`src/rtl/tx_token_arbiter_if.sv`:
```
// Transmitter launch handshake between the token arbiter and the serial transmitter.
`timescale 1ns/1ps
interface tx_token_arbiter_if #(
    parameter int DATA_W = 55
);
    logic [DATA_W-1:0] TX_Data;
    logic              TX_Data_Valid;
    logic              TX_Ready;

    modport master (output TX_Data, output TX_Data_Valid, input TX_Ready);
    modport slave  (input TX_Data, input TX_Data_Valid, output TX_Ready);
endinterface

```
`src/rtl/tx_token_arbiter.sv`:
```
// Round-robin arbiter sharing one serial transmitter among NREQ requesters
// while this node holds the ring token; releases it after BURST packets or when idle.
`timescale 1ns/1ps
module tx_token_arbiter #(
    parameter int NREQ       = 4,
    parameter int DATA_W     = 55,
    parameter int BURST      = 4,
    parameter int INIT_TOKEN = 0
) (
    input  logic                   Clk_S,
    input  logic                   Rst_n,
    input  logic [NREQ-1:0]        req,
    input  logic [NREQ*DATA_W-1:0] req_data,
    output logic [NREQ-1:0]        req_grant,
    output logic [NREQ-1:0]        req_done,
    input  logic                   token_in,
    output logic                   token_out,
    output logic                   token_dup,
    tx_token_arbiter_if.master     tx
);
    localparam int PTR_W = (NREQ > 1) ? $clog2(NREQ) : 1;
    localparam logic [PTR_W-1:0] LAST_IDX = PTR_W'(NREQ - 1);
    localparam logic [3:0]       BURST_MAX = 4'(BURST);

    localparam logic [1:0] S_IDLE      = 2'd0;
    localparam logic [1:0] S_ISSUE     = 2'd1;
    localparam logic [1:0] S_WAIT_DONE = 2'd2;

    logic [1:0]        state_q,     state_d;
    logic              has_token_q, has_token_d;
    logic [PTR_W-1:0]  rr_ptr_q,    rr_ptr_d;
    logic [3:0]        burst_cnt_q, burst_cnt_d;
    logic [PTR_W-1:0]  gnt_idx_q,   gnt_idx_d;
    logic [DATA_W-1:0] tx_data_q,   tx_data_d;
    logic              tx_valid_q,  tx_valid_d;
    logic [NREQ-1:0]   req_grant_q, req_grant_d;
    logic [NREQ-1:0]   req_done_q,  req_done_d;
    logic              token_out_q, token_out_d;
    logic              token_dup_q, token_dup_d;

    logic              token_rel;
    logic              win_found;
    logic [PTR_W-1:0]  win_idx;
    logic [PTR_W-1:0]  cand_idx;
    int unsigned       cand;

    // First pending request at or after rr_ptr, wrapping modulo NREQ.
    always_comb begin
        win_found = 1'b0;
        win_idx   = '0;
        cand      = 0;
        cand_idx  = '0;
        for (int unsigned i = 0; i < NREQ; i++) begin
            cand     = (32'(rr_ptr_q) + i) % NREQ;
            cand_idx = PTR_W'(cand);
            if (!win_found && req[cand_idx]) begin
                win_found = 1'b1;
                win_idx   = cand_idx;
            end
        end
    end

    always_comb begin
        state_d     = state_q;
        has_token_d = has_token_q;
        rr_ptr_d    = rr_ptr_q;
        burst_cnt_d = burst_cnt_q;
        gnt_idx_d   = gnt_idx_q;
        tx_data_d   = tx_data_q;
        tx_valid_d  = tx_valid_q;
        req_grant_d = '0;
        req_done_d  = '0;
        token_out_d = 1'b0;
        token_dup_d = 1'b0;
        token_rel   = 1'b0;

        case (state_q)
            S_IDLE: begin
                if (has_token_q) begin
                    if (!win_found || burst_cnt_q == BURST_MAX) begin
                        token_rel   = 1'b1;
                        token_out_d = 1'b1;
                        burst_cnt_d = '0;
                    end else if (tx.TX_Ready) begin
                        gnt_idx_d            = win_idx;
                        tx_data_d            = req_data[32'(win_idx)*DATA_W +: DATA_W];
                        tx_valid_d           = 1'b1;
                        req_grant_d[win_idx] = 1'b1;
                        state_d              = S_ISSUE;
                    end
                end
            end
            S_ISSUE: begin
                if (!tx.TX_Ready) begin
                    tx_valid_d = 1'b0;
                    state_d    = S_WAIT_DONE;
                end
            end
            S_WAIT_DONE: begin
                if (tx.TX_Ready) begin
                    req_done_d[gnt_idx_q] = 1'b1;
                    rr_ptr_d    = (gnt_idx_q == LAST_IDX) ? '0 : gnt_idx_q + 1'b1;
                    burst_cnt_d = burst_cnt_q + 4'd1;
                    state_d     = S_IDLE;
                end
            end
            default: state_d = S_IDLE;
        endcase

        // A token arriving on the release cycle is the token coming straight back.
        if (token_in) begin
            has_token_d = 1'b1;
            token_dup_d = has_token_q && !token_rel;
        end else if (token_rel) begin
            has_token_d = 1'b0;
        end
    end

    always_ff @(posedge Clk_S or negedge Rst_n) begin
        if (!Rst_n) begin
            state_q     <= S_IDLE;
            has_token_q <= (INIT_TOKEN != 0);
            rr_ptr_q    <= '0;
            burst_cnt_q <= '0;
            gnt_idx_q   <= '0;
            tx_data_q   <= '0;
            tx_valid_q  <= 1'b0;
            req_grant_q <= '0;
            req_done_q  <= '0;
            token_out_q <= 1'b0;
            token_dup_q <= 1'b0;
        end else begin
            state_q     <= state_d;
            has_token_q <= has_token_d;
            rr_ptr_q    <= rr_ptr_d;
            burst_cnt_q <= burst_cnt_d;
            gnt_idx_q   <= gnt_idx_d;
            tx_data_q   <= tx_data_d;
            tx_valid_q  <= tx_valid_d;
            req_grant_q <= req_grant_d;
            req_done_q  <= req_done_d;
            token_out_q <= token_out_d;
            token_dup_q <= token_dup_d;
        end
    end

    assign req_grant        = req_grant_q;
    assign req_done         = req_done_q;
    assign token_out        = token_out_q;
    assign token_dup        = token_dup_q;
    assign tx.TX_Data       = tx_data_q;
    assign tx.TX_Data_Valid = tx_valid_q;
endmodule
```
`src/flat_wrapper.sv`:
```
// flat-port wrapper written by rule: the top's interface ports become plain ports
module tx_token_arbiter_flat 
#(
    parameter int NREQ       = 4,
    parameter int DATA_W     = 55,
    parameter int BURST      = 4,
    parameter int INIT_TOKEN = 0
)
  (Clk_S, Rst_n, req, req_data, req_grant, req_done, token_in, token_out, token_dup, tx_TX_Data, tx_TX_Data_Valid, tx_TX_Ready);
  tx_token_arbiter_if #(.DATA_W(DATA_W)) tx_i ();
  input  logic Clk_S;
  input  logic Rst_n;
  input  logic [NREQ-1:0] req;
  input  logic [NREQ*DATA_W-1:0] req_data;
  output logic [NREQ-1:0] req_grant;
  output logic [NREQ-1:0] req_done;
  input  logic token_in;
  output logic token_out;
  output logic token_dup;
  output wire logic [$bits(tx_i.TX_Data)-1:0] tx_TX_Data;
  output wire logic [$bits(tx_i.TX_Data_Valid)-1:0] tx_TX_Data_Valid;
  input wire logic [$bits(tx_i.TX_Ready)-1:0] tx_TX_Ready;
  assign tx_TX_Data = tx_i.TX_Data;
  assign tx_TX_Data_Valid = tx_i.TX_Data_Valid;
  assign tx_i.TX_Ready = tx_TX_Ready;
  tx_token_arbiter #(.NREQ(NREQ), .DATA_W(DATA_W), .BURST(BURST), .INIT_TOKEN(INIT_TOKEN)) u_core (.Clk_S(Clk_S), .Rst_n(Rst_n), .req(req), .req_data(req_data), .req_grant(req_grant), .req_done(req_done), .token_in(token_in), .token_out(token_out), .token_dup(token_dup), .tx(tx_i));
endmodule
```
`config.mk`:
```
export PLATFORM = asap7
export DESIGN_NAME = tx_token_arbiter_flat
export DESIGN_NICKNAME = d
export VERILOG_FILES = /design/src/rtl/tx_token_arbiter_if.sv /design/src/rtl/tx_token_arbiter.sv /design/src/flat_wrapper.sv
export SDC_FILE = /design/constraint.sdc
export NUM_CORES = 1
export LEC_CHECK = 0
export BUFFER_PORTS_ARGS = -buffer_cell BUFx4_ASAP7_75t_R
export CAP_MARGIN = 5
export CORE_MARGIN = 2
export CORE_UTILIZATION = 40
export CORNER = BC
export CTS_BUF_LIST = BUFx8_ASAP7_75t_R BUFx16f_ASAP7_75t_R
export DETAILED_ROUTE_END_ITERATION = 7
export PLACE_DENSITY = 0.66
export RECOVER_POWER = 50
export SYNTH_ARGS = -nofsm -noshare
export SYNTH_HDL_FRONTEND = slang
export SYNTH_SLANG_ARGS = --single-unit
```
`constraint.sdc`:
```
# times in ps, capacitances in fF
create_clock -name Clk_S -period 360 [get_ports Clk_S]
set_input_delay 54 -clock Clk_S [delete_from_list [all_inputs] [get_ports Clk_S]]
set_output_delay 54 -clock Clk_S [all_outputs]
set_load 2 [all_outputs]
```
Word-level counts from Yosys, hierarchy flattened --
Cells that the tools add are included.
Word-level totals: register bits after elaboration 77, bits of input ports 228, output and inout bits 66, word-level logic and storage cells 106
Operators by class: add/subtract/negate cells 5, multiply operators 1, order comparisons 8, equal/unequal tests 10, shift-type cells 1, muxes and demuxes 48, bitwise logic cells 1, reductions and logical operators 21
Operators with widths (count):
- $shiftx 220x9->55 | 1
- $mux 4 | 9
- $mux 1 | 20
- $mux 2 | 10
- $lt 2x3->1 const B | 6
- $reduce_and 5->1 | 2
- $bmux 1 s2 | 4
- $mul 2x6->8 const B | 1
- $ne 2x2->1 const B | 4
- $pmux 4 s2 | 1
- $reduce_and 4->1 | 2
- $logic_and 1x1->1 | 6
- $pmux 2 s3 | 1
- $reduce_bool 2->1 | 3
- $logic_not 1->1 | 5
- $add 2x1->2 const B | 2
- $add 2x2->2 const B | 2
- $add 4x1->4 const B | 1
- $demux 1 s2 | 2
- $eq 2x2->1 const B | 2
- $eq 4x3->1 const B | 1
- $ge 2x1->1 const B | 2
- $ne 2x1->1 const B | 2
- $eq 2x1->1 const B | 1
- 5 further kinds | 5

Logic depth before layout (Yosys ltp) --
Gate-level depths: netlist of the first run.
word-level depth 20, gate-level depth with buffers 9, mapped depth without buffers 5

Worst setup path after synthesis of the first run --
Ideal clock, no wire load.
path kind input port to flip-flop, start point input port req[1], end point register u_core.tx_data_q[10], in the netlist u_core.tx.TX_Data[10], library setup time 14.7 ps, arrival 218.6 ps, required time 345.3 ps, setup slack 126.7 ps, stages on the path 9, buffers on the path 4, cell sequence BUFx3 -> NOR2x1 -> AO33x2 -> BUFx3 -> NOR2x1 -> BUFx3 -> BUFx2 -> AO31x2 -> OR4x1
Between the ends: longest elaborated chain between the ends 16, elaborated cells between the ends (all ways) 28, those cells by class mul: 1; shift: 1; mux: 16; bitwise: 1; reduce/logical: 9
Ends and longest elaborated chain:
- start: declaration | line flat_wrapper.sv:13 | input logic [NREQ-1:0] req;
- parallel branches: the longest is 16 deep, another holds $bmux 1 s2
- end signal: assignment | line tx_token_arbiter.sv:138 | tx_data_q <= tx_data_d;
- end: declaration | line tx_token_arbiter.sv:34 | logic [DATA_W-1:0] tx_data_q, tx_data_d;
Several ways; the timed one is not identified. The select of a mux whose other input is x is not followed. A chain may end at the register's enable or synchronous reset.

Final worst setup path of the first run --
start point register u_core.rr_ptr_q[1], end point register u_core.tx_data_q[7], in the netlist u_core.tx.TX_Data[7]
Between the ends: longest elaborated chain between the ends 16, elaborated cells between the ends (all ways) 31, those cells by class add/sub: 3; mul: 1; shift: 1; mux: 16; bitwise: 1; reduce/logical: 9
Ends and longest elaborated chain:
- start: declaration | line tx_token_arbiter.sv:31 | logic [PTR_W-1:0] rr_ptr_q, rr_ptr_d;
- start signal: assignment | line tx_token_arbiter.sv:135 | rr_ptr_q <= rr_ptr_d;
- parallel branches: the longest is 16 deep, another holds $mul 2x6->8
Several ways; the timed one is not identified. The select of a mux whose other input is x is not followed.

==> insert_results.sql, run 1 <==
INSERT INTO impl_metrics (metric_group, metric, value, unit) VALUES
('placement', 'placement.cell_area', '127', 'µm²'),
('worst_hold_path', 'worst_hold_path_type', 'input port to flop', ''),
('logic_synthesis', 'netlist_area', '96.2', 'µm²'),
('placement', 'io_buffers', '293', ''),
('sta', 'period_needed', '278', 'ps'),
('die', 'die_area', '380', 'µm²'),
('sta', 'min_period_over_period', '0.771', ''),
('worst_setup_path', 'critical_path.top_delay_family', 'compound AO/OA/AOI/OAI gates', ''),
('logic_synthesis', 'ys_ff_latch', '77', ''),
('cells_and_area', 'number_of_nets_in_the_finished_design', '1249', ''),
('logic_synthesis', 'synth.avg_cell_area', '0.133', 'µm²'),
('clock_tree', 'ctsRootBufferMaster', 'BUFx8_ASAP7_75t_R', ''),
('cells_and_area', 'diodes_inserted', '0', ''),
('sta', 'finalMaxSlewViolations', '38', ''),
('worst_setup_path', 'cp_common_cell', 'OA211x2_ASAP7_75t_R', ''),
('die', 'floorplan.die.height', '19.5', 'µm'),
('route', 'm4WireLength', '424', 'µm'),
('clock_tree', 'cts_tree', 'built', ''),
('placement', 'dp_slack', '76.8', 'ps'),
('power', 'static-leakage-power', '0.0719', 'µW'),
('sta', 'setup_violations', '0', ''),
('route', 'top_layer_used', 'M5', ''),
('clock_tree', 'clock_sink_count', '77', ''),
('route', 'drtIter0Drc', '363', ''),
('worst_setup_path', 'cp_data_required_time', '397', 'ps'),
('logic_synthesis', 'yosys_top_cell_area_share', '0.304', ''),
('clock_tree', 'clk-insertion-delay-late', '42', 'ps'),
('worst_setup_path', 'critical_path_s_largest_stage_delay', '62', 'ps'),
('logic_synthesis', 'netlist-cell-type-count', '30', ''),
('cells_and_area', 'final_cell_area_excluding_filler_cells', '129', 'µm²'),
('worst_setup_path', 'crit_start_category', 'flop', ''),
('cells_and_area', 'fillerInstances', '1279', ''),
('clock_tree', 'cts_max_level', '3', ''),
('die', 'initial_utilization', '0.412', ''),
('outcome', 'status', 'complete, but fails checks', ''),
('worst_setup_path', 'criticalPathCategory', 'flop to flop', ''),
('route', 'detailedRoute.firstPassIterationCount', '4', ''),
('logic_synthesis', 'synth_ff_type', 'DFFASRHQNx1_ASAP7_75t_R', ''),
('logic_synthesis', 'synthTopCellsByCount', 'OA211x2_ASAP7_75t_R, BUFx2_ASAP7_75t_R, OR4x1_ASAP7_75t_R', ''),
('die', 'core_region_area', '234', 'µm²'),
('worst_setup_path', 'critical_path.max_fanout', '26', ''),
('worst_setup_path', 'crit_path_capture_type', 'flop', ''),
('route', 'route.detailed.vias_per_inst', '8.27', ''),
('route', 'routedWlPerCell', '3.01', 'µm'),
('sta', 'final.setup.tns', '0', 'ps'),
('route', 'wl', '3.42', 'mm'),
('route', 'route.detailed.drc', '0', ''),
('cells_and_area', 'flow.area_growth_from_synthesis', '34.3', '%'),
('job', 'drv_cap', '0', ''),
('route', 'detail_route.wirelength.m2', '1.15', 'mm'),
('logic_synthesis', 'async_flop_share', '1.00', ''),
('logic_synthesis', 'postSynthCellCount', '723', ''),
('sta', 'timing.final.hold_violations', '0', ''),
('logic_synthesis', 'cell_type_with_the_largest_total_area_after_synthesis', 'DFFASRHQNx1_ASAP7_75t_R', ''),
('logic_synthesis', 'synthesis.yosys.warnings', '1', ''),
('sta', 'unrepaired_setup_endpoints_after_global_routing', 'false', ''),
('clock_tree', 'post-cts-setup-buffer-count', '0', ''),
('worst_setup_path', 'timing.critical_path.arrival', '314', 'ps'),
('die', 'boundaryPins', '294', ''),
('sta', 'finClkSkew', '2.96', 'ps'),
('clock_tree', 'cts_made_buffers', '9', ''),
('cells_and_area', 'final_layout_size_suffix_gt1_frac', '0.577', ''),
('worst_setup_path', 'crit_buf_inv', '1', ''),
('global_routing', 'gr-usage-all-layers', '0.103', ''),
('global_routing', 'grt-ovfl-total', '0', ''),
('global_routing', 'grt_first_pass_wirelength', '4.96', 'mm'),
('logic_synthesis', 'synth-seq-area-share', '0.304', ''),
('outcome', 'violations', 'slew limit', ''),
('clock_tree', 'postCtsResizedCells', '0', ''),
('die', 'fp.dieW', '19.5', 'µm'),
('clock_tree', 'clock_tree.buffer_depth', '2', '');
==> layout by cell type (no fill, tap or decap), types with 4 or more instances in the layout <==
cell type and instances:
AND2x2_ASAP7_75t_R 11, AND3x1_ASAP7_75t_R 13, AND4x1_ASAP7_75t_R 67, AO21x1_ASAP7_75t_R 8, AO31x2_ASAP7_75t_R 22, BUFx3_ASAP7_75t_R 12, BUFx4_ASAP7_75t_R 292, BUFx6f_ASAP7_75t_R 9
BUFx8_ASAP7_75t_R 11, DFFASRHQNx1_ASAP7_75t_R 77, INVx1_ASAP7_75t_R 82, OA211x2_ASAP7_75t_R 167, OA21x2_ASAP7_75t_R 28, OA31x2_ASAP7_75t_R 26, OAI21x1_ASAP7_75t_R 4, OR3x1_ASAP7_75t_R 9
OR4x1_ASAP7_75t_R 84, TIEHIx1_ASAP7_75t_R 77
==> worst reg2reg max path, stage delays in order, from the launching register on <==
cell and delay, ps:
DFFASRHQNx1_ASAP7_75t_R 62, OAI21x1_ASAP7_75t_R 14, AO221x1_ASAP7_75t_R 61, BUFx3_ASAP7_75t_R 43, OA211x2_ASAP7_75t_R 38, OR4x1_ASAP7_75t_R 28, OA211x2_ASAP7_75t_R 27
==> logic make-up (layout without fill, tap and decap cells) <==
kind of cell,after synthesis,in the layout,synth area share
AND/OR/NAND/NOR,193,193,0.200
other,1,77,0.000455
XOR/XNOR,1,1,0.00167
buffers and inverters,186,412,0.122
flip-flops,77,77,0.304
AO/OA/AOI/OAI,265,265,0.372
==> sequential cells by signal, summed over array words and instances, names as in the netlist <==
signal / count
u_core.req_done: 4
u_core.has_token_q: 1
u_core.gnt_idx_q: 2
u_core.req_grant: 4
u_core.token_dup: 1
u_core.tx.TX_Data: 55
u_core.rr_ptr_q: 2
u_core.tx.TX_Data_Valid: 1
u_core.state_q: 2
u_core.burst_cnt_q: 4
u_core.token_out: 1
==> layer usage <==
metal,track usage,vias up
M7,0,-
M6,0,0
M5,0.0815,0
M4,0.0474,253
M3,0.170,776
M2,0.215,5051
M1,-,3323
==> final cells by class <==
type                            instances  area (µm²)  area share
Clock buffer                           11        1.92      0.0149
Clock inverter                          4       0.277     0.00214
Inverter                               83        3.65      0.0282
Multi-Input combinational cell        459        55.2       0.428
Sequential cell                        77        29.2       0.226
Tap cell                              112        3.27      0.0253
Tie cell                               77        3.37      0.0261
Timing Repair Buffer                  314        32.2       0.250
==> final timing paths <==
path | start | endpoint | slack, ps | cells past startpoint
hold reg to reg | u_core.burst_cnt_q[0] | u_core.burst_cnt_q[0] | 47 | 1
min in group asynchronous | Rst_n | u_core.tx.TX_Data[15] | 43 | 1
setup reg to reg | u_core.rr_ptr_q[1] | u_core.tx.TX_Data[7] | 82 | 6
max in group asynchronous | Rst_n | u_core.tx.TX_Data[17] | 224 | 1
hold / removal | token_in | u_core.token_dup | 30 | 2
setup / recovery | u_core.rr_ptr_q[1] | u_core.tx.TX_Data[7] | 82 | 6
==> power by group <==
part / switching, µW / internal [µW] / total (µW) / leakage [µW]
Combinational: 813 / 835 / 1650 / 0.0611
Clock: 124 / 143 / 266 / 0.00185
Sequential: 64.9 / 515 / 580 / 0.00896
==> through the flow <==
stage | utilization | hold slack (ps) | std cells | total power (µW)
3_5_place_dp | 0.544 | 46.7 | 1122 | 2230
6_report | 0.553 | 29.8 | 1137 | 2490
5_1_grt | 0.553 | 28.0 | 1137 | 2580
3_3_place_gp | 0.544 | 46.9 | 1122 | 2230
4_1_cts | 0.553 | 27.9 | 1137 | 2500
2_1_floorplan | - | 37.1 | 799 | 1860
Power figures use the tool's default switching activity.
==> run 2, diff against run 1 <==
==> constraint.sdc (replaced) <==
# times in ps, capacitances in fF
create_clock -name Clk_S -period 265 [get_ports Clk_S]
set_input_delay 39.75 -clock Clk_S [delete_from_list [all_inputs] [get_ports Clk_S]]
set_output_delay 39.75 -clock Clk_S [all_outputs]
set_load 2 [all_outputs]
==> insert_results.sql, run 2 (same netlist as run 1, synthesis figures left out) <==
INSERT INTO impl_metrics (metric_group, metric, value, unit) VALUES
('cells_and_area', 'diodes_inserted', '0', ''),
('power', 'static-leakage-power', '0.0733', 'µW'),
('route', 'routedWlPerCell', '2.99', 'µm'),
('worst_setup_path', 'critical_path_s_largest_stage_delay', '62', 'ps'),
('sta', 'tightest_slew', '380', 'ps'),
('cells_and_area', 'number_of_nets_in_the_finished_design', '1261', ''),
('worst_setup_path', 'cp_common_cell', 'OA211x2_ASAP7_75t_R', ''),
('power', 'design_power_total', '3420', 'µW'),
('die', 'die_area', '380', 'µm²'),
('global_routing', 'gr-usage-all-layers', '0.103', ''),
('route', 'via_count', '9314', ''),
('die', 'floorplan.die.height', '19.5', 'µm'),
('clock_tree', 'postCtsResizedCells', '0', ''),
('die', 'initial_utilization', '0.412', ''),
('sta', 'unrepaired_setup_endpoints_after_global_routing', 'false', ''),
('route', 'wl', '3.44', 'mm'),
('cells_and_area', 'final_layout_size_suffix_gt1_frac', '0.582', ''),
('worst_setup_path', 'crit_start_category', 'flop', ''),
('clock_tree', 'cts_max_level', '3', ''),
('placement', 'hpwl', '2.53', 'mm'),
('cells_and_area', 'largest_register_ffs', '55', ''),
('clock_tree', 'clock_sink_count', '77', ''),
('sta', 'period_needed', '248', 'ps'),
('die', 'row_count', '56', ''),
('worst_setup_path', 'timing.critical_path.arrival', '284', 'ps'),
('worst_setup_path', 'critical_path.top_delay_family', 'compound AO/OA/AOI/OAI gates', ''),
('sta', 'headroom_to_the_max_slew_limit', '-0.188', ''),
('placement', 'dp_slack', '31.2', 'ps'),
('clock_tree', 'cts_made_buffers', '9', ''),
('outcome', 'violations', 'slew limit', ''),
('worst_setup_path', 'crit_buf_inv', '1', ''),
('worst_setup_path', 'crit_path_top_delay_cell', 'DFFASRHQNx1_ASAP7_75t_R', ''),
('job', 'drv_cap', '0', ''),
('cells_and_area', 'flow.area_growth_from_synthesis', '35.8', '%'),
('sta', 'max_clk_rate', '4030', 'MHz'),
('sta', 'min_period_over_period', '0.937', ''),
('sta', 'setup_violations', '0', ''),
('global_routing', 'grt_first_pass_wirelength', '5.00', 'mm'),
('global_routing', 'vias_in_the_first_global_route', '8369', ''),
('die', 'core_region_area', '234', 'µm²'),
('sta', 'finClkSkew', '2.92', 'ps'),
('worst_setup_path', 'cp_data_required_time', '301', 'ps'),
('worst_setup_path', 'criticalPathCategory', 'flop to flop', ''),
('route', 'detailedRoute.firstPassIterationCount', '4', ''),
('worst_setup_path', 'critical_path.max_fanout', '41', ''),
('cells_and_area', 'mostFrequentLayoutCell', 'BUFx4_ASAP7_75t_R', ''),
('die', 'fp.dieW', '19.5', 'µm'),
('route', 'route.detailed.vias_per_inst', '8.10', ''),
('sta', 'final.setup.tns', '0', 'ps'),
('clock_tree', 'clock_tree.buffer_depth', '2', ''),
('sta', 'finalMaxSlewViolations', '41', ''),
('clock_tree', 'ctsRootBufferMaster', 'BUFx8_ASAP7_75t_R', ''),
('worst_setup_path', 'crit_path_capture_type', 'flop', ''),
('placement', 'io_buffers', '293', ''),
('route', 'drtIter0Drc', '256', ''),
('worst_hold_path', 'worst_hold_path_type', 'input port to flop', ''),
('clock_tree', 'clk_transition_reported_paths', '13', 'ps'),
('clock_tree', 'post-cts-setup-buffer-count', '0', ''),
('placement', 'place.gp.congestion', '0.591', ''),
('route', 'drt.antenna.violating_nets', '0', ''),
('power', 'ir_drop', '6.59', 'mV'),
('power', 'p_per_area', '26200', 'nW/µm²'),
('global_routing', 'largest_net_degree_at_the_start_of_global_routing', '78', ''),
('clock_tree', 'ctsHoldBuffers', '0', ''),
('worst_setup_path', 'path_cells', 'OAI21x1, AO221x1, BUFx3, OA211x2, OR4x1, OA211x2', ''),
('cells_and_area', 'layout_common_cells', 'BUFx4_ASAP7_75t_R, OA211x2_ASAP7_75t_R, OR4x1_ASAP7_75t_R', ''),
('route', 'route.detailed.drc', '0', ''),
('clock_tree', 'clk-insertion-delay-late', '42', 'ps'),
('sta', 'timing.final.hold_violations', '0', ''),
('sta', 'worst_slack', '16.7', 'ps'),
('outcome', 'status', 'complete, but fails checks', ''),
('clock_tree', 'cts_tree', 'built', ''),
('global_routing', 'grt-ovfl-total', '0', ''),
('die', 'boundaryPins', '294', '');
==> run 2: path summary, 6_finish.rpt <==
| path | cells after the start | from | to | slack [ps] |
|---|---|---|---|---|
| max reg2reg | 6 | u_core.rr_ptr_q[1] | u_core.tx.TX_Data[11] | 17 |
| max in group asynchronous | 1 | Rst_n | u_core.tx.TX_Data[9] | 132 |
| min in group asynchronous | 1 | Rst_n | u_core.tx.TX_Data[15] | 25 |
| min | 2 | token_in | u_core.token_dup | 16 |
| min reg2reg | 1 | u_core.burst_cnt_q[0] | u_core.burst_cnt_q[0] | 47 |
| max | 6 | u_core.rr_ptr_q[1] | u_core.tx.TX_Data[11] | 17 |
==> run 2: worst reg2reg max path, stage delays in order, from the launching register on <==
cell and delay [ps]:
DFFASRHQNx1_ASAP7_75t_R 62, OAI21x1_ASAP7_75t_R 13, AO221x1_ASAP7_75t_R 28, BUFx3_ASAP7_75t_R 31
OA211x2_ASAP7_75t_R 55, OR4x1_ASAP7_75t_R 27, OA211x2_ASAP7_75t_R 26
==> run 2: area by class of cell <==
cell class	instances	area, µm²
inverters	83	3.65
multi-input cells	459	55.2
tie cells	77	3.37
clock buffers	9	1.57
well taps	112	3.27
repair buffers	326	33.8
flip-flops and latches	77	29.2
clock inverters	7	0.496
fillers	1262	103
==> run 2: stage by stage <==
| stage | utilization | instance area (µm²) | instances | hold slack, ps |
|---|---|---|---|---|
| after CTS | 0.559 | 131 | 1150 | 13.0 |
| after floorplan | - | 99.5 | 799 | 22.8 |
| after global placement | 0.551 | 129 | 1134 | 47.0 |
| after detailed placement | 0.551 | 129 | 1134 | 47.3 |
| final | 0.559 | 131 | 1150 | 15.9 |
| after global routing | 0.559 | 131 | 1150 | 14.0 |
==> run 2: report_power, final <==
part / leakage (µW) / internal (µW) / switching (µW)
logic: 0.0627 / 1170 / 1120
registers: 0.00896 / 700 / 85.4
clock network: 0.00170 / 165 / 178
==> run 2: per-layer routing <==
metal	wire length (µm)	global-route usage	vias to the layer above
M3	1380	0.169	768
M4	417	0.0456	271
M2	1140	0.211	4921
M1	-	-	3348
M6	0	0	2
M5	511	0.0944	4
M7	0	0	-
==> run 3, diff against run 2 <==
--- a/config.mk
+++ b/config.mk
@@ -5,6 +5,7 @@
 export SDC_FILE = /design/constraint.sdc
 export NUM_CORES = 1
 export LEC_CHECK = 0
+export ABC_AREA = 1
 export BUFFER_PORTS_ARGS = -buffer_cell BUFx4_ASAP7_75t_R
 export CAP_MARGIN = 5
 export CORE_MARGIN = 2
@@ -12,8 +13,9 @@
 export CORNER = BC
 export CTS_BUF_LIST = BUFx8_ASAP7_75t_R BUFx16f_ASAP7_75t_R
 export DETAILED_ROUTE_END_ITERATION = 7
-export PLACE_DENSITY = 0.66
+export PLACE_DENSITY = 0.65
 export RECOVER_POWER = 50
+export REMOVE_ABC_BUFFERS = 1
 export SYNTH_ARGS = -nofsm -noshare
 export SYNTH_HDL_FRONTEND = slang
 export SYNTH_SLANG_ARGS = --single-unit
==> insert_results.sql, run 3 <==
INSERT INTO impl_metrics (metric_group, metric, value, unit) VALUES
('clock_tree', 'cts_max_level', '3', ''),
('cells_and_area', 'diodes_inserted', '0', ''),
('logic_synthesis', 'synthTopCellsByArea', 'DFFASRHQNx1_ASAP7_75t_R, AOI21x1_ASAP7_75t_R, NAND2x1_ASAP7_75t_R, NAND3x1_ASAP7_75t_R, INVx1_ASAP7_75t_R', ''),
('route', 'via_count', '8702', ''),
('logic_synthesis', 'synthTopCellsByCount', 'NAND2x1_ASAP7_75t_R, AOI21x1_ASAP7_75t_R, INVx1_ASAP7_75t_R', ''),
('sta', 'tightest_slew', '276', 'ps'),
('global_routing', 'grt-ovfl-total', '0', ''),
('cells_and_area', 'final_core_utilization', '0.581', ''),
('die', 'floorplan.die.height', '20.1', 'µm'),
('worst_setup_path', 'critical_path_s_largest_stage_delay', '46', 'ps'),
('worst_hold_path', 'worst_hold_path_type', 'input port to flop', ''),
('die', 'die_area', '405', 'µm²'),
('logic_synthesis', 'synth_most_common_cell', 'NAND2x1_ASAP7_75t_R', ''),
('cells_and_area', 'final_layout_size_suffix_gt1_frac', '0.331', ''),
('sta', 'unrepaired_setup_endpoints_after_global_routing', 'true', ''),
('cells_and_area', 'final_cell_area_excluding_filler_cells', '148', 'µm²'),
('route', 'm4WireLength', '532', 'µm'),
('outcome', 'status', 'finished, final reports clean', ''),
('worst_setup_path', 'timing.critical_path.arrival', '290', 'ps'),
('logic_synthesis', 'yosys_top_cell_area_share', '0.281', ''),
('logic_synthesis', 'synth-seq-area-share', '0.281', ''),
('global_routing', 'largest_net_degree_at_the_start_of_global_routing', '78', ''),
('clock_tree', 'clock_tree.buffer_depth', '2', ''),
('cells_and_area', 'fillerInstances', '1468', ''),
('cells_and_area', 'mostFrequentLayoutCell', 'BUFx4_ASAP7_75t_R', ''),
('sta', 'setup_violations', '0', ''),
('clock_tree', 'clk-insertion-delay-late', '42', 'ps'),
('global_routing', 'grt_first_pass_wirelength', '4.70', 'mm'),
('placement', 'io_buffers', '293', ''),
('clock_tree', 'cts_made_buffers', '9', ''),
('placement', 'place.gp.congestion', '0.562', ''),
('cells_and_area', 'number_of_nets_in_the_finished_design', '1537', ''),
('cells_and_area', 'layout_common_cells', 'BUFx4_ASAP7_75t_R, INVx1_ASAP7_75t_R, AOI21x1_ASAP7_75t_R', ''),
('die', 'boundaryPins', '294', ''),
('cells_and_area', 'flow.area_growth_from_synthesis', '42.9', '%'),
('route', 'routedWlPerCell', '2.16', 'µm'),
('worst_setup_path', 'criticalPathCategory', 'flop to flop', ''),
('clock_tree', 'ctsHoldBuffers', '0', ''),
('placement', 'hpwl', '2.60', 'mm'),
('clock_tree', 'cts_tree', 'built', ''),
('route', 'route.detailed.vias_per_inst', '6.08', ''),
('sta', 'period_needed', '263', 'ps'),
('die', 'initial_utilization', '0.407', ''),
('worst_setup_path', 'path_cells', 'BUFx6f, INVx4, NAND2x1, NAND2x1, NOR2x1, BUFx3, OAI21x1, NAND2x1, NAND2x2, BUFx6f, NAND3x1, NAND2x1, AOI21x1, NAND2x1', ''),
('logic_synthesis', 'postSynthCellCount', '905', ''),
('global_routing', 'gr-usage-all-layers', '0.0914', ''),
('die', 'core_region_area', '255', 'µm²'),
('placement', 'dp_cells', '1413', ''),
('worst_setup_path', 'crit_buf_inv', '4', ''),
('route', 'wl', '3.09', 'mm'),
('logic_synthesis', 'netlist_area', '104', 'µm²'),
('sta', 'max_clk_rate', '3800', 'MHz'),
('logic_synthesis', 'cell_type_with_the_largest_total_area_after_synthesis', 'DFFASRHQNx1_ASAP7_75t_R', ''),
('clock_tree', 'clock_sink_count', '77', ''),
('clock_tree', 'ctsRootBufferMaster', 'BUFx8_ASAP7_75t_R', ''),
('route', 'm3_length', '1.27', 'mm'),
('worst_setup_path', 'cp_common_cell', 'NAND2x1_ASAP7_75t_R', ''),
('cells_and_area', 'final_cells', '1432', ''),
('die', 'row_count', '59', ''),
('worst_setup_path', 'cp_data_required_time', '292', 'ps'),
('sta', 'timing.final.hold_violations', '0', ''),
('worst_setup_path', 'critPathLaunch', 'u_core.rr_ptr_q[0]', ''),
('worst_setup_path', 'crit_path_capture_type', 'flop', ''),
('sta', 'headroom_to_the_max_slew_limit', '0.138', ''),
('logic_synthesis', 'netlist-cell-type-count', '28', ''),
('worst_setup_path', 'worstSetupEndpoint', 'u_core.tx.TX_Data[36]', ''),
('logic_synthesis', 'ys_ff_latch', '77', ''),
('sta', 'finClkSkew', '3.16', 'ps'),
('worst_setup_path', 'crit_path_top_delay_cell', 'DFFASRHQNx1_ASAP7_75t_R', ''),
('cells_and_area', 'largest_register_ffs', '55', ''),
('worst_setup_path', 'critical_path.max_fanout', '18', ''),
('route', 'top_layer_used', 'M5', ''),
('route', 'drtIter0Drc', '170', ''),
('worst_setup_path', 'r2r-start', 'u_core.rr_ptr_q[0]', ''),
('worst_setup_path', 'timing.critical_path.depth', '14', ''),
('worst_setup_path', 'reg2reg_setup_slack', '2', 'ps'),
('route', 'route.detailed.drc', '0', ''),
('worst_setup_path', 'reg2reg_depth', '14', ''),
('sta', 'min_period_over_period', '0.992', ''),
('job', 'drv_cap', '0', ''),
('logic_synthesis', 'async_flop_share', '1.00', ''),
('clock_tree', 'clk_transition_reported_paths', '14', 'ps'),
('logic_synthesis', 'synth_ff_type', 'DFFASRHQNx1_ASAP7_75t_R', ''),
('logic_synthesis', 'synth.avg_cell_area', '0.115', 'µm²'),
('sta', 'finalMaxSlewViolations', '0', ''),
('global_routing', 'vias_in_the_first_global_route', '8231', ''),
('logic_synthesis', 'synthesis.yosys.warnings', '1', ''),
('route', 'detailedRoute.firstPassIterationCount', '4', ''),
('worst_setup_path', 'crit_start_category', 'flop', ''),
('route', 'detail_route.wirelength.m2', '1.13', 'mm'),
('worst_setup_path', 'critical_path.top_delay_family', 'simple AND/OR/NAND/NOR gates', ''),
('worst_setup_path', 'worstReg2RegEnd', 'u_core.tx.TX_Data[36]', ''),
('route', 'drt.antenna.violating_nets', '0', ''),
('placement', 'placement.cell_area', '145', 'µm²'),
('die', 'fp.dieW', '20.1', 'µm'),
('sta', 'final.setup.tns', '0', 'ps');
==> run 3: cell count changes after synthesis, moves of 48 or more <==
| cell | before | now |
|---|---|---|
| AND4x1_ASAP7_75t_R | 67 | 1 |
| AOI21x1_ASAP7_75t_R | 2 | 179 |
| BUFx2_ASAP7_75t_R | 87 | 28 |
| INVx1_ASAP7_75t_R | 82 | 178 |
| NAND2x1_ASAP7_75t_R | 2 | 181 |
| NAND3x1_ASAP7_75t_R | 1 | 49 |
| NOR2x1_ASAP7_75t_R | 2 | 81 |
| OA211x2_ASAP7_75t_R | 167 | 1 |
| OR4x1_ASAP7_75t_R | 84 | 1 |
==> run 3: repair_timing <==
action / in CTS / in global routing
gates resized for setup: 0 / 16
setup endpoints to repair: 0 / 57
setup buffers: 0 / 2
==> run 3: logic make-up (layout without fill, tap and decap cells) <==
logic type | count (synthesis) | in the layout | synth area share
buf+inv | 236 | 569 | 0.120
xor+xnor | 2 | 2 | 0.00309
flops | 77 | 77 | 0.281
simple gates | 366 | 366 | 0.347
other cells | 1 | 77 | 0.000421
compound gates | 223 | 223 | 0.248
==> run 3: cell type report <==
cell class | count | area, µm² | share of cell area
clock inverters | 6 | 0.452 | 0.00304
well taps | 118 | 3.44 | 0.0232
multi-input cells | 591 | 62.5 | 0.421
clock buffers | 10 | 1.75 | 0.0118
flip-flops and latches | 77 | 29.2 | 0.197
inverters | 181 | 8.03 | 0.0541
repair buffers | 372 | 39.7 | 0.268
tie cells | 77 | 3.37 | 0.0227
==> run 3: metal layers <==
metal  global-route usage  up-vias
M7                      0        -
M6                      0        0
M5                 0.0327        0
M4                 0.0688      120
M3                  0.157      577
M2                  0.195     4497
M1                      -     3508
==> run 3: through the flow <==
stage	hold slack [ps]	setup WS [ps]
6_report	13.9	2.11
5_1_grt	12.1	-5.95
4_1_cts	12.2	0.142
3_5_place_dp	45.9	4.79
3_3_place_gp	45.1	5.88
2_1_floorplan	22.8	-575
==> run 3: worst min path at each step <==
stage | from | to | slack (ps) | cells after the start
2_1_floorplan | Rst_n | u_core.burst_cnt_q[0] | 23 | 0
3_3_place_gp | u_core.gnt_idx_q[1] | u_core.req_done[0] | 45 | 1
3_5_place_dp | u_core.gnt_idx_q[1] | u_core.req_done[0] | 46 | 1
4_1_cts | token_in | u_core.token_dup | 12 | 2
5_1_grt | token_in | u_core.token_dup | 12 | 2
6_report | token_in | u_core.token_dup | 14 | 2
Power of run 3 is left out: the tool's default activity adds up to more than one toggle a clock period on the data nets, which glitch-free logic cannot reach.
